### config.mk
export PLATFORM = asap7
export DESIGN_NAME = fetch_unit
export DESIGN_NICKNAME = d
export VERILOG_FILES = /design/src/rtl/fetch_unit.sv
export SDC_FILE = /design/constraint.sdc
export NUM_CORES = 1
export LEC_CHECK = 0
export BUFFER_PORTS_ARGS = -buffer_cell BUFx3_ASAP7_75t_R
export CAP_MARGIN = 30
export CORE_MARGIN = 1
export CORE_UTILIZATION = 49
export CORNER = WC
export CTS_CLUSTER_DIAMETER = 30
export DETAILED_ROUTE_END_ITERATION = 10
export PLACE_DENSITY_LB_ADDON = 0.1
export SYNTH_ARGS = -nofsm -noshare
export SYNTH_HDL_FRONTEND = slang
export SYNTH_SLANG_ARGS = --single-unit
### constraint.sdc
# times in ps, capacitances in fF
create_clock -name clk -period 660 [get_ports clk]
set_clock_uncertainty 20 [all_clocks]
set_input_delay 132 -clock clk [delete_from_list [all_inputs] [get_ports clk]]
set_output_delay 132 -clock clk [all_outputs]
set_load 5 [all_outputs]
### src/rtl/fetch_unit.sv
// Instruction fetch stage: holds the PC, issues one word request at a time to
// the memory interconnector, and buffers fetched words in a small FIFO whose
// head is registered toward decode. Redirects flush the buffer and discard any
// in-flight response.
// Optional build macro: FETCH_PERF_EN adds perf_fetched / perf_stall counters.
module fetch_unit #(
    parameter logic [31:0] RESET_PC   = 32'h0000_0000,
    parameter int          FIFO_DEPTH = 2,
    parameter logic [31:0] PC_STEP    = 32'd4
) (
    input  logic        clk,
    input  logic        reset,
    input  logic        interc_ready,
    input  logic        instr_valid_to_hart,
    input  logic [31:0] instr_in,
    output logic        instr_valid,
    output logic [31:0] instr_addr,
    output logic [1:0]  instr_size,
    input  logic        redirect,
    input  logic [31:0] redirect_pc,
    output logic        fetch_valid,
    input  logic        fetch_ready,
    output logic [31:0] fetch_instr,
    output logic [31:0] fetch_pc
`ifdef FETCH_PERF_EN
    ,
    output logic [31:0] perf_fetched,
    output logic [31:0] perf_stall
`endif
);

    localparam int AW = (FIFO_DEPTH > 1) ? $clog2(FIFO_DEPTH) : 1;
    localparam int CW = AW + 1;
    localparam logic [CW-1:0] DEPTH_C = CW'(FIFO_DEPTH);

    localparam logic [1:0] S_IDLE = 2'd0;
    localparam logic [1:0] S_REQ  = 2'd1;
    localparam logic [1:0] S_WAIT = 2'd2;

    logic [1:0]    state_q, state_d;
    logic [31:0]   pc_q, pc_d;
    logic [31:0]   addr_q, addr_d;
    logic          valid_q, valid_d;
    logic          seen_rdy_q, seen_rdy_d;
    logic          seen_low_q, seen_low_d;
    logic          drop_q, drop_d;
    logic [CW-1:0] count_q, count_d;
    logic [AW-1:0] rd_q, rd_d;
    logic [AW-1:0] wr_q, wr_d;
    logic          fv_q, fv_d;
    logic [31:0]   fi_q, fi_d;
    logic [31:0]   fp_q, fp_d;
    logic [31:0]   mem_i_q [FIFO_DEPTH];
    logic [31:0]   mem_p_q [FIFO_DEPTH];
    logic          push_s;
    logic          pop_s;
    logic [CW-1:0] after_pop_s;

    // Request FSM: issue, detect acceptance (ready 1->0), detect response edge.
    always_comb begin
        state_d    = state_q;
        addr_d     = addr_q;
        seen_rdy_d = seen_rdy_q;
        seen_low_d = seen_low_q;
        drop_d     = drop_q;
        push_s     = 1'b0;
        case (state_q)
            S_IDLE: begin
                if ((count_q < DEPTH_C) && !redirect) begin
                    state_d    = S_REQ;
                    addr_d     = pc_q;
                    seen_rdy_d = 1'b0;
                end else begin
                    state_d = S_IDLE;
                end
            end
            S_REQ: begin
                // A low ready before any high one means the interconnector is
                // still busy with someone else, not that it took our request.
                if (interc_ready) begin
                    seen_rdy_d = 1'b1;
                end else if (seen_rdy_q) begin
                    state_d    = S_WAIT;
                    seen_low_d = 1'b0;
                end else begin
                    state_d = S_REQ;
                end
                if (redirect) begin
                    drop_d = 1'b1;
                end else begin
                    drop_d = drop_q;
                end
            end
            S_WAIT: begin
                if (seen_low_q && instr_valid_to_hart) begin
                    push_s  = !drop_q && !redirect;
                    drop_d  = 1'b0;
                    state_d = S_IDLE;
                end else begin
                    if (!instr_valid_to_hart) begin
                        seen_low_d = 1'b1;
                    end else begin
                        seen_low_d = seen_low_q;
                    end
                    if (redirect) begin
                        drop_d = 1'b1;
                    end else begin
                        drop_d = drop_q;
                    end
                end
            end
            default: begin
                state_d = S_IDLE;
            end
        endcase

        if (redirect) begin
            pc_d = redirect_pc;
        end else if (push_s) begin
            pc_d = pc_q + PC_STEP;
        end else begin
            pc_d = pc_q;
        end

        valid_d = (state_d == S_REQ);
    end

    // FIFO bookkeeping and next registered head (flush beats pop and push).
    always_comb begin
        pop_s       = fv_q && fetch_ready;
        after_pop_s = count_q - CW'(pop_s);
        if (redirect) begin
            count_d = {CW{1'b0}};
            rd_d    = {AW{1'b0}};
            wr_d    = {AW{1'b0}};
        end else begin
            count_d = after_pop_s + CW'(push_s);
            rd_d    = rd_q + AW'(pop_s);
            wr_d    = wr_q + AW'(push_s);
        end
        fv_d = (count_d != {CW{1'b0}});
        if (!fv_d) begin
            fi_d = fi_q;
            fp_d = fp_q;
        end else if (push_s && (after_pop_s == {CW{1'b0}})) begin
            // Buffer would be empty otherwise: the word arriving now is the head.
            fi_d = instr_in;
            fp_d = pc_q;
        end else begin
            fi_d = mem_i_q[rd_d];
            fp_d = mem_p_q[rd_d];
        end
    end

    // State and control registers with synchronous reset.
    always_ff @(posedge clk) begin
        if (reset) begin
            state_q    <= S_IDLE;
            pc_q       <= RESET_PC;
            addr_q     <= RESET_PC;
            valid_q    <= 1'b0;
            seen_rdy_q <= 1'b0;
            seen_low_q <= 1'b0;
            drop_q     <= 1'b0;
            count_q    <= {CW{1'b0}};
            rd_q       <= {AW{1'b0}};
            wr_q       <= {AW{1'b0}};
            fv_q       <= 1'b0;
            fi_q       <= 32'h0000_0000;
            fp_q       <= 32'h0000_0000;
        end else begin
            state_q    <= state_d;
            pc_q       <= pc_d;
            addr_q     <= addr_d;
            valid_q    <= valid_d;
            seen_rdy_q <= seen_rdy_d;
            seen_low_q <= seen_low_d;
            drop_q     <= drop_d;
            count_q    <= count_d;
            rd_q       <= rd_d;
            wr_q       <= wr_d;
            fv_q       <= fv_d;
            fi_q       <= fi_d;
            fp_q       <= fp_d;
        end
    end

    // Buffer storage; contents are only meaningful under count, so no reset.
    always_ff @(posedge clk) begin
        if (push_s) begin
            mem_i_q[wr_q] <= instr_in;
            mem_p_q[wr_q] <= pc_q;
        end else begin
            mem_i_q[wr_q] <= mem_i_q[wr_q];
            mem_p_q[wr_q] <= mem_p_q[wr_q];
        end
    end

`ifdef FETCH_PERF_EN
    logic [31:0] perf_fetched_q;
    logic [31:0] perf_stall_q;

    // Counts pushed words and cycles spent with a request outstanding.
    always_ff @(posedge clk) begin
        if (reset) begin
            perf_fetched_q <= 32'd0;
            perf_stall_q   <= 32'd0;
        end else begin
            perf_fetched_q <= perf_fetched_q + 32'(push_s);
            perf_stall_q   <= perf_stall_q + 32'((state_q == S_REQ) || (state_q == S_WAIT));
        end
    end

    assign perf_fetched = perf_fetched_q;
    assign perf_stall   = perf_stall_q;
`endif

    assign instr_valid = valid_q;
    assign instr_addr  = addr_q;
    assign instr_size  = 2'd2;
    assign fetch_valid = fv_q;
    assign fetch_instr = fi_q;
    assign fetch_pc    = fp_q;

endmodule
==> parameters.txt, run 1 <==
Parameter                              Value

Status
  Status ... complete, no violations

Detailed routing
  Remaining antenna violation count ... 0
  DRC Markers ... 0
  M4 wirelength from detailed routing ... 366 µm
  Violation count after the first detailed-routing iteration ... 298
  Post-route M2 wirelength ... roughly 1900 µm
  Number of iterations in the first detailed-routing pass ... 4
  DR WL/cell ... roughly 2.4 µm
  Detail Route M3 WL ... 1758 µm
  Post-detailed-route via-to-cell ratio ... between 7 and 8
  Final wirelength ... 4127 µm
  Vias post-DR ... about 13k

Synthesis
  Post-Synthesis Cell Area ... ~190 µm²
  Count of warnings emitted by yosys ... 1
  Post-synthesis instance total ... 1492
  Share of the yosys chip area belonging to registers ... between 40 and 50%
  Number of register bits inferred by synthesis ... roughly 270
  Synthesized netlist net count ... 1562
  Post-Syn Area per Cell ... roughly 0.13 µm²
  Number of unique standard cell types used by synthesis ... 34

Floorplanning
  Placeable core region ... 379.0 µm²
  Initial core utilization ... 49.38%
  Die width ... 21.54 µm
  Die H ... around 22 µm
  Standard-cell rows ... 72
  Die Outline Area ... 464.1 µm²
  Number of primary I/O pins ... 170

STA
  Clock period minus final worst setup slack ... 560.3 ps
  Rel. slew slack ... 31.92%
  Number of hold violations in the final report ... 0
  Final setup margin ... about 100 ps
  FMAX ... 1785 MHz
  Fin Setup TNS ... 0 ps
  Total setup violations reported at the end of the flow ... 0
  Max Slew Vio Count ... 0
  RSZ-0062 raised after global routing ... no
  Transition time at the pin with the least slew margin ... 217.9 ps
  Post-route fraction of the period consumed by the critical path ... a little over four fifths

Finish
  Number of nets in the layout ... 1627
  Diode insertion count for antenna repair ... 0
  Layout Area Growth over Synthesis ... 9.155%
  Most frequent standard cell in the layout excluding fill and tap cells ... DFFHQNx1_ASAP7_75t_R
  Fraction of layout cells with a size suffix above 1 ... about a third
  Commonest cells after routing, fill and taps aside ... 265 x DFFHQNx1_ASAP7_75t_R, 174 x BUFx3_ASAP7_75t_R, 151 x INVx1_ASAP7_75t_R

Placed design
  Port Buffers ... 167
  Weighted congestion at the end of routability-driven global placement ... between 0.5 and 0.6
  Worst-case setup slack after placement ... around 49 ps
  Dpl hpwl ... around 2700 µm

Critical path
  Peak fanout along the critical path ... 37
  Nature of the critical path endpoint ... flop
  Family with the most delay on the worst path ... compound AO/OA/AOI/OAI gates
  Total buffers and inverters traversed by the critical path ... 1
  Cell with the largest stage delay on the worst path ... DFFHQNx1_ASAP7_75t_R
  Worst path arrival time ... 667 ps
  Largest stage delay, worst path ... 112 ps
  Required time of the critical path ... 767 ps
  Critical path type ... reg2reg
  Chain of cells forming the critical path ... AND2x2 > AND4x1 > OA21x2 > AOI221x1 > BUFx3 > AO21x1 > OA211x2
  Kind of start point of the critical path ... flop

Power and ir drop
  Net switching power ... 0.1744 mW
  Clock power frac ... about 39%
  P_int ... 0.5919 mW
  Switching share of power ... 22.67%
  Logic gate share of total power ... 8.9%
  Sequential share of power ... between 50% and 60%
  Maximum ir drop on the vdd rail ... 1050 µV
  Areal power density over the cells ... 3765 nW/µm²
  Static power due to leakage ... 2832 nW

Global routing
  Number of global-route vias before repair ... 11.70k
  Total Routing Usage GR ... 10.66%
  Overflow left after global routing ... 0
  Global-route wire length before repair ... 6369 µm
  Maximum number of pins on one net before global-route repair ... 64

CTS
  Register clock-pin slew on the reported worst setup and hold paths ... 23 ps
  Number of buffers inserted during clock tree synthesis ... 35
  Buffers inserted during post-CTS setup optimization ... 0
  Clock network latency to the later pin of the worst-skew pair ... 137 ps
  Maximum clock insertion buffer count ... 3
  Sinks on Clock Net ... 266
  Clock H-tree levels ... 2
  Root buffer selected by CTS ... BUFx4_ASAP7_75t_R
  Post-CTS Resized ... 0
  CTS Hold Bufs ... 0
  TritonCTS clock tree ... built

Run
  Maximum Capacitance Violations ... 0

Hold path
  Tightest Hold Check Type ... in2reg
## cell type report
cell class / count / area [µm²]
Clock buffer: 58 / 7.946
Multi-Input combinational cell: 864 / 87.25
Tap cell: 144 / 4.199
Inverter: 153 / 6.736
Timing Repair Buffer: 235 / 20.46
Fill cell: 2089 / 174.7
Sequential cell: 266 / 77.59
Tie cell: 2 / 0.08748
## per-layer routing
layer	vias to the layer above	part of all wire (%)	global-route usage [%]
M7	-	0	0
M3	683	43	18.60
M4	142	8.9	3.178
M6	0	0	0
M2	7083	46	28.24
M1	5093	-	-
M5	0	2.9	2.586
## per-stage QoR
stage	utilization (%)	instance area (µm²)	power [mW]	hold WS, ps	instances
6_report	53.90	204.3	0.7691	10.49	1722
3_3_place_gp	51.40	194.8	0.4789	56.22	1643
2_1_floorplan	-	187.1	0.4624	54.50	1492
4_1_cts	53.50	202.7	0.7709	2.382	1701
3_5_place_dp	51.40	194.8	0.4788	57.13	1643
5_1_grt	53.90	204.3	0.7897	0.2753	1722
## cells in the mapped netlist, drive strengths merged
library cell	number	share of area, %
OA222	1	0.093
AOI221	1	0.11
AO221	2	0.16
AOI21	67	4.2
XOR2	2	0.17
OA21	29	1.6
OR2	37	1.7
AO32	13	0.81
TIEHI	1	0.023
AND3	103	4.8
NOR3	1	0.086
OA211	136	8.5
AND2	42	2.0
OR5	3	0.19
NAND2	123	5.7
INV	153	3.6
OAI21	9	0.56
NOR2	63	2.9
AOI211	32	3.0
XNOR2	5	0.43
AND4	3	0.16
OR4	17	0.93
OR3	22	1.0
AO211	1	0.12
BUF	207	8.3
DFFHQN	266	41
TIELO	1	0.023
AO22	10	0.71
AO21	142	6.6
## flip-flops by register name (all words and copies together) (netlist names), 2 cells and up
| register | flops |
|---|---|
| mem_i_q | 64 |
| mem_p_q | 64 |
| fetch_instr | 32 |
| fetch_pc | 32 |
| instr_addr | 32 |
| pc_q | 32 |
| count_q | 2 |
| state_q | 2 |
## power by group through the flow
| stage | logic [mW] | registers, mW | clock network [mW] |
|---|---|---|---|
| floorplan | 0.0543 | 0.408 | 0 |
| global placement | 0.0664 | 0.413 | 0 |
| detailed placement | 0.0664 | 0.412 | 0 |
| CTS | 0.0668 | 0.400 | 0.304 |
| global route | 0.0716 | 0.401 | 0.317 |
| finish | 0.0681 | 0.401 | 0.300 |
## logic make-up after synthesis
group	synth area share, %
AO/OA/AOI/OAI	26.43
XOR/XNOR	0.5999
buffers and inverters	11.88
flip-flops	41.45
other	0.04675
AND/OR/NAND/NOR	19.59
## final timing paths
path             startpoint               to  slack (ps)  cells past startpoint
max reg2reg      state_q[0]  fetch_instr[29]         100                      7
max              state_q[0]  fetch_instr[29]         100                      7
min reg2reg  mem_p_q[0][26]   mem_p_q[0][26]          57                      1
min            instr_in[30]   mem_i_q[1][30]          10                      2
No activity file was read; power rests on OpenSTA's default activity.
==> run 2: changes to the inputs <==
==> constraint.sdc (replaced) <==
# times in ps, capacitances in fF
create_clock -name clk -period 560 [get_ports clk]
set_clock_uncertainty 20 [all_clocks]
set_input_delay 112 -clock clk [delete_from_list [all_inputs] [get_ports clk]]
set_output_delay 112 -clock clk [all_outputs]
set_load 5 [all_outputs]
==> run 2 against run 1 <==
Setup slack got worse by 58 ps. Worst hold slack got worse by 0.45 ps. Sequential share of layout area decreased by 0.94 points. Critical endpoint is now pc_q[10]. Largest cell class unchanged. Largest power group unchanged.
==> parameters.txt, run 2 (synthesis gave the netlist of run 1 again) <==
Parameter                              Value

Status
  Status ... complete, no violations

Floorplanning
  Number of primary I/O pins ... 170 (unchanged)
  Die Outline Area ... 464.1 µm² (unchanged)
  Die width ... 21.54 µm (unchanged)
  Die H ... 21.54 µm (unchanged)
  Placeable core region ... 379.0 µm² (unchanged)
  Initial core utilization ... 49.38% (unchanged)
  Standard-cell rows ... 72 (unchanged)

Critical path
  Critical path type ... reg2reg
  Required time of the critical path ... 660 ps (-107 ps)
  Nature of the critical path endpoint ... flop
  Peak fanout along the critical path ... 24 (-35%)
  Worst path arrival time ... 618 ps (-49 ps)
  Kind of start point of the critical path ... flop

STA
  Number of hold violations in the final report ... 0 (unchanged)
  Max Slew Vio Count ... 0 (unchanged)
  Transition time at the pin with the least slew margin ... 191.4 ps (-26.50 ps)
  Clock period minus final worst setup slack ... 518.3 ps (-41.99 ps)
  Fin Setup TNS ... 0 ps (unchanged)
  Rel. slew slack ... 40.20% (+8.3 points)
  FMAX ... 1929 MHz (+8.1%)
  Total setup violations reported at the end of the flow ... 0 (unchanged)
  RSZ-0062 raised after global routing ... no
  Final setup margin ... 41.73 ps (-58.01 ps)
  Hold Worst Slack ... 10.04 ps (-0.4514 ps)
  Post-route fraction of the period consumed by the critical path ... 92.55% (+7.7 points)

Power and ir drop
  Sequential share of power ... 50.2% (-1.9 points)
  P_int ... 0.7205 mW (+22%)
  Logic gate share of total power ... 9.3% (+0.4 points)
  Net switching power ... 0.2101 mW (+20%)
  Switching share of power ... 22.51% (-0.17 points)
  Clock power frac ... 40.5% (+1.4 points)
  Areal power density over the cells ... 4457 nW/µm² (+18%)
  Maximum ir drop on the vdd rail ... 1295 µV (+23%)
  Static power due to leakage ... 2948 nW (+4.1%)

Global routing
  Total Routing Usage GR ... 10.60% (-0.053 points)
  Number of global-route vias before repair ... 11.90k (+1.8%)
  Overflow left after global routing ... 0 (unchanged)
  Global-route wire length before repair ... 6353 µm (-0.25%)
  Maximum number of pins on one net before global-route repair ... 49 (-23%)

Finish
  Final cell count without fillers ... 1775 (+3.1%)
  Filler Cells Inserted ... 2056 (-1.6%)
  Fraction of layout cells with a size suffix above 1 ... 36.97% (+2.1 points)
  Final core utilization ... 55.27% (+1.4 points)
  Most frequent standard cell in the layout excluding fill and tap cells ... DFFHQNx1_ASAP7_75t_R
  Area used by sequential logic in the layout ... 77.59 µm² (unchanged)
  Biggest registers after layout ... mem_i_q (64), mem_p_q (64)
  Number of nets in the layout ... 1675 (+3.0%)
  Diode insertion count for antenna repair ... 0 (unchanged)
  Layout Area Growth over Synthesis ... 11.93%
  Multi-input gate area in the final layout ... 87.25 µm² (unchanged)
  Commonest cells after routing, fill and taps aside ... 265 x DFFHQNx1_ASAP7_75t_R, 178 x BUFx3_ASAP7_75t_R, 151 x INVx1_ASAP7_75t_R

Placed design
  Worst-case setup slack after placement ... 5.656 ps (-43.66 ps)
  Instance count after placement with tap cells included ... 1674 (+1.9%)
  Dpl hpwl ... 2759 µm (+2.5%)
  Weighted congestion at the end of routability-driven global placement ... 0.5657 (+2.2%)
  Port Buffers ... 167 (unchanged)

CTS
  Post-CTS Resized ... 0 (unchanged)
  Clock network latency to the later pin of the worst-skew pair ... 137 ps (about the same)
  Number of buffers inserted during clock tree synthesis ... 35 (unchanged)
  Clock H-tree levels ... 2 (unchanged)
  TritonCTS clock tree ... built
  Register clock-pin slew on the reported worst setup and hold paths ... 22 ps (about the same)
  Maximum clock insertion buffer count ... 3 (unchanged)
  Sinks on Clock Net ... 266 (unchanged)
  Root buffer selected by CTS ... BUFx4_ASAP7_75t_R

Detailed routing
  Number of iterations in the first detailed-routing pass ... 6 (+2)
  Vias post-DR ... 13.13k (+1.0%)
  Remaining antenna violation count ... 0 (unchanged)
  Final wirelength ... 4114 µm (-0.31%)
  DRC Markers ... 0 (unchanged)
  Violation count after the first detailed-routing iteration ... 432 (+45%)
  Post-detailed-route via-to-cell ratio ... 7.399 (-2.0%)
  DR WL/cell ... 2.318 µm (-3.3%)

Run
  Maximum Capacitance Violations ... 0 (unchanged)

Hold path
  Tightest Hold Check Type ... in2reg
run 2: repair_timing:
action / CTS / global route
hold buffers: 36 / 2
setup buffers: 0 / 0
hold endpoints to repair: 39 / 2
run 2: per-stage QoR:
stage	total power [mW]	cell area, µm²
finish	0.9336	209.5
floorplan	0.5445	187.1
global route	0.9590	209.5
detailed placement	0.5657	197.9
global placement	0.5657	197.9
CTS	0.9376	209.3
run 2: worst paths after layout:
kind                                      from             end  slack (ps)  depth (start not counted)
worst max-delay path                state_q[0]        pc_q[10]          42                          8
worst min-delay path            redirect_pc[6]         pc_q[6]          10                          4
worst max register to register      state_q[0]        pc_q[10]          42                          8
worst min register to register  mem_p_q[0][30]  mem_p_q[0][30]          56                          1
run 2: layer usage:
layer,global-route usage (%),up-vias,wire length (µm)
M4,2.908,140,406
M2,28.16,7079,1823
M3,18.82,720,1761
M6,0,0,0
M7,0,-,0
M5,2.331,0,123
M1,-,5194,-
run 2: layout make-up:
cell class              instances  area share, %
multi-input cells             864          41.65
flip-flops and latches        266          37.05
repair buffers                283          11.84
clock buffers                  63          4.197
inverters                     153          3.216
well taps                     144          2.005
tie cells                       2        0.04177
run 2: power by group through the flow:
stage	Clock, mW	Sequential (mW)	Combinational [mW]
3_5_place_dp	0	0.483	0.0829
2_1_floorplan	0	0.481	0.0637
5_1_grt	0.399	0.469	0.0909
3_3_place_gp	0	0.483	0.0829
4_1_cts	0.382	0.469	0.0868
6_report	0.378	0.469	0.0866
run 2: critical path, stage by stage, from the launching register on:
cell and delay (ps):
DFFHQNx1_ASAP7_75t_R 112, NAND2x1_ASAP7_75t_R 23, OR4x1_ASAP7_75t_R 78, BUFx2_ASAP7_75t_R 79, NAND2x1_ASAP7_75t_R 39, BUFx3_ASAP7_75t_R 44
AND2x2_ASAP7_75t_R 36, OA222x2_ASAP7_75t_R 51, NOR2x1_ASAP7_75t_R 15
==> run 3: changes to the inputs <==
--- a/config.mk
+++ b/config.mk
@@ -12,7 +12,7 @@
 export CORNER = WC
 export CTS_CLUSTER_DIAMETER = 30
 export DETAILED_ROUTE_END_ITERATION = 10
-export PLACE_DENSITY_LB_ADDON = 0.1
+export PLACE_DENSITY_LB_ADDON = 0.3
 export SYNTH_ARGS = -nofsm -noshare
 export SYNTH_HDL_FRONTEND = slang
 export SYNTH_SLANG_ARGS = --single-unit
==> run 3 against run 2 <==
Die area stayed put. Fmax is 1.2% lower. Global-route usage is 0.16 points lower. Largest cell class unchanged.
==> parameters.txt, run 3 (synthesis gave the netlist of run 1 again) <==
Parameter                              Value

Status
  Status ... complete, no violations

Critical path
  Chain of cells forming the critical path ... BUFx2 > AND2x2 > AND4x1 > OA21x2 > AOI221x1 > BUFx6f > BUFx6f > AO21x1 > OA211x2
  Largest stage delay, worst path ... 99 ps (-13 ps)
  Family with the most delay on the worst path ... compound AO/OA/AOI/OAI gates
  Start of the worst register-to-register path ... state_q[0]
  Launching instance or port of the critical path ... state_q[0]
  Nature of the critical path endpoint ... flop
  RR Endpoint ... fetch_instr[8]
  Worst reg-to-reg path cell count ... 9 (+1)
  Worst path arrival time ... 633 ps (+15 ps)
  Cell with the largest stage delay on the worst path ... DFFHQNx1_ASAP7_75t_R
  Setup crit end ... fetch_instr[8]
  Logic depth of the worst path, buffers included ... 9 (+1)
  Kind of start point of the critical path ... flop
  Required time of the critical path ... 668 ps (+8 ps)
  Cell repeated most along the worst path ... BUFx6f_ASAP7_75t_R
  Peak fanout along the critical path ... 20 (-17%)
  Setup slack, reg-to-reg ... 35 ps (-7 ps)
  Total buffers and inverters traversed by the critical path ... 3 (+1)
  Critical path type ... reg2reg

CTS
  Maximum clock insertion buffer count ... 3 (unchanged)
  Number of buffers inserted during clock tree synthesis ... 35 (unchanged)
  Register clock-pin slew on the reported worst setup and hold paths ... 23 ps (about the same)
  Sinks on Clock Net ... 266 (unchanged)
  Root buffer selected by CTS ... BUFx4_ASAP7_75t_R
  Clock network latency to the later pin of the worst-skew pair ... 140 ps (+3 ps)
  Buffers inserted during post-CTS setup optimization ... 0 (unchanged)
  TritonCTS clock tree ... built
  Clock H-tree levels ... 2 (unchanged)

Finish
  Filler Cells Inserted ... 1986 (-3.4%)
  Layout Area Growth over Synthesis ... 11.98% (about the same)
  Fraction of layout cells with a size suffix above 1 ... 37.01% (+0.039 points)
  Diode insertion count for antenna repair ... 0 (unchanged)
  Final Cell Area ... 209.5 µm² (about the same)
  Biggest registers after layout ... mem_i_q (64), mem_p_q (64)
  Number of nets in the layout ... 1682 (+0.42%)
  Most frequent standard cell in the layout excluding fill and tap cells ... DFFHQNx1_ASAP7_75t_R
  Commonest cells after routing, fill and taps aside ... 265 x DFFHQNx1_ASAP7_75t_R, 180 x BUFx3_ASAP7_75t_R, 151 x INVx1_ASAP7_75t_R

Placed design
  Cell Area, Placed ... 198.8 µm² (+0.46%)
  Port Buffers ... 167 (unchanged)
  Dpl hpwl ... 2773 µm (+0.51%)
  Weighted congestion at the end of routability-driven global placement ... 0.5604 (-0.94%)

STA
  Post-route fraction of the period consumed by the critical path ... 93.72% (+1.2 points)
  RSZ-0062 raised after global routing ... no
  Rel. slew slack ... 35.99% (-4.2 points)
  Number of hold violations in the final report ... 0 (unchanged)
  Fin Setup TNS ... 0 ps (unchanged)
  FMAX ... 1905 MHz (-1.2%)
  Total setup violations reported at the end of the flow ... 0 (unchanged)
  Max Slew Vio Count ... 0 (unchanged)
  Transition time at the pin with the least slew margin ... 204.8 ps (+13.46 ps)
  Clock period minus final worst setup slack ... 524.8 ps (+6.539 ps)

Floorplanning
  Die width ... 21.54 µm (unchanged)
  Standard-cell rows ... 72 (unchanged)
  Placeable core region ... 379.0 µm² (unchanged)
  Number of primary I/O pins ... 170 (unchanged)
  Die Outline Area ... 464.1 µm² (unchanged)
  Initial core utilization ... 49.38% (unchanged)
  Die H ... 21.54 µm (unchanged)

Detailed routing
  DR WL/cell ... 2.277 µm (-1.8%)
  Remaining antenna violation count ... 0 (unchanged)
  Number of iterations in the first detailed-routing pass ... 4 (-2)
  Final wirelength ... 4044 µm (-1.7%)
  Post-detailed-route via-to-cell ratio ... 7.449 (+0.68%)
  DRC Markers ... 0 (unchanged)
  Vias post-DR ... 13.23k (+0.74%)
  Violation count after the first detailed-routing iteration ... 280 (-35%)

Global routing
  Global-route wire length before repair ... 6285 µm (-1.1%)
  Overflow left after global routing ... 0 (unchanged)
  Number of global-route vias before repair ... 12.05k (+1.3%)
  Maximum number of pins on one net before global-route repair ... 52 (+6.1%)
  Total Routing Usage GR ... 10.44% (-0.16 points)

Hold path
  Tightest Hold Check Type ... in2reg

Power and ir drop
  Areal power density over the cells ... 4317 nW/µm² (-3.1%)
  Maximum ir drop on the vdd rail ... 1413 µV (+9.1%)
  Static power due to leakage ... 2970 nW (+0.75%)

Run
  Maximum Capacitance Violations ... 0 (unchanged)
## run 3: routing by layer
layer	part of all wire, %	vias up	wire length, µm	global-route usage, %
M1	-	5202	-	-
M2	42	7133	1704	26.31
M3	44	746	1793	19.36
M4	10	149	411	3.178
M5	3.3	0	135	2.436
M6	0	0	0	0
M7	0	-	0	0
## run 3: metrics by stage
step	hold WS, ps	util (%)	setup WS (ps)	cells	power (mW)
6_report	12.20	55.29	35.19	1776	0.9047
5_1_grt	0.01858	55.29	21.04	1776	0.9271
4_1_cts	1.025	55.20	39.17	1771	0.9067
3_5_place_dp	56.96	52.46	5.778	1678	0.5664
3_3_place_gp	56.21	52.46	11.06	1678	0.5662
2_1_floorplan	54.50	-	9.515	1492	0.5445
## run 3: tightest hold or removal path, cell delays in order
cell                delay, ps
BUFx2_ASAP7_75t_R          23
BUFx3_ASAP7_75t_R          27
AO21x1_ASAP7_75t_R         31
## run 3: cell type report
cell class                 instances  area (µm²)  share of cell area [%]
tie                                2     0.08748                 0.04175
clock buffer                      54       7.538                   3.597
timing repair buffer             290       25.92                   12.37
clock inverter                     3      0.2187                  0.1044
multi-input combinational        864       87.25                   41.64
sequential                       266       77.59                   37.03
inverter                         153       6.736                   3.215
tap                              144       4.199                   2.004
## run 3: worst min-delay path by stage
stage                        start              to  slack [ps]  depth (start not counted)
floorplan            mem_p_q[0][2]   mem_p_q[0][2]          55                          1
global placement    mem_p_q[0][11]  mem_p_q[0][11]          56                          1
detailed placement  mem_p_q[0][25]  mem_p_q[0][25]          57                          1
CTS                 redirect_pc[6]         pc_q[6]           1                          4
global route           instr_in[3]   mem_i_q[1][3]        0.02                          3
finish                instr_in[16]  mem_i_q[1][16]          12                          3
## run 3: where the power goes
part / total, mW / switching (mW) / internal (mW)
sequential: 0.469 / 0.00866 / 0.459
combinational: 0.0881 / 0.0445 / 0.0415
clock: 0.348 / 0.156 / 0.192
total: 0.905 / 0.209 / 0.693
## run 3: timing repair
| item | in CTS | in global routing |
|---|---|---|
| hold endpoints to repair | 54 | 5 |
| gates resized for setup | 0 | 0 |
| endpoints found under the setup margin | 0 | 0 |
| hold buffers | 36 | 5 |
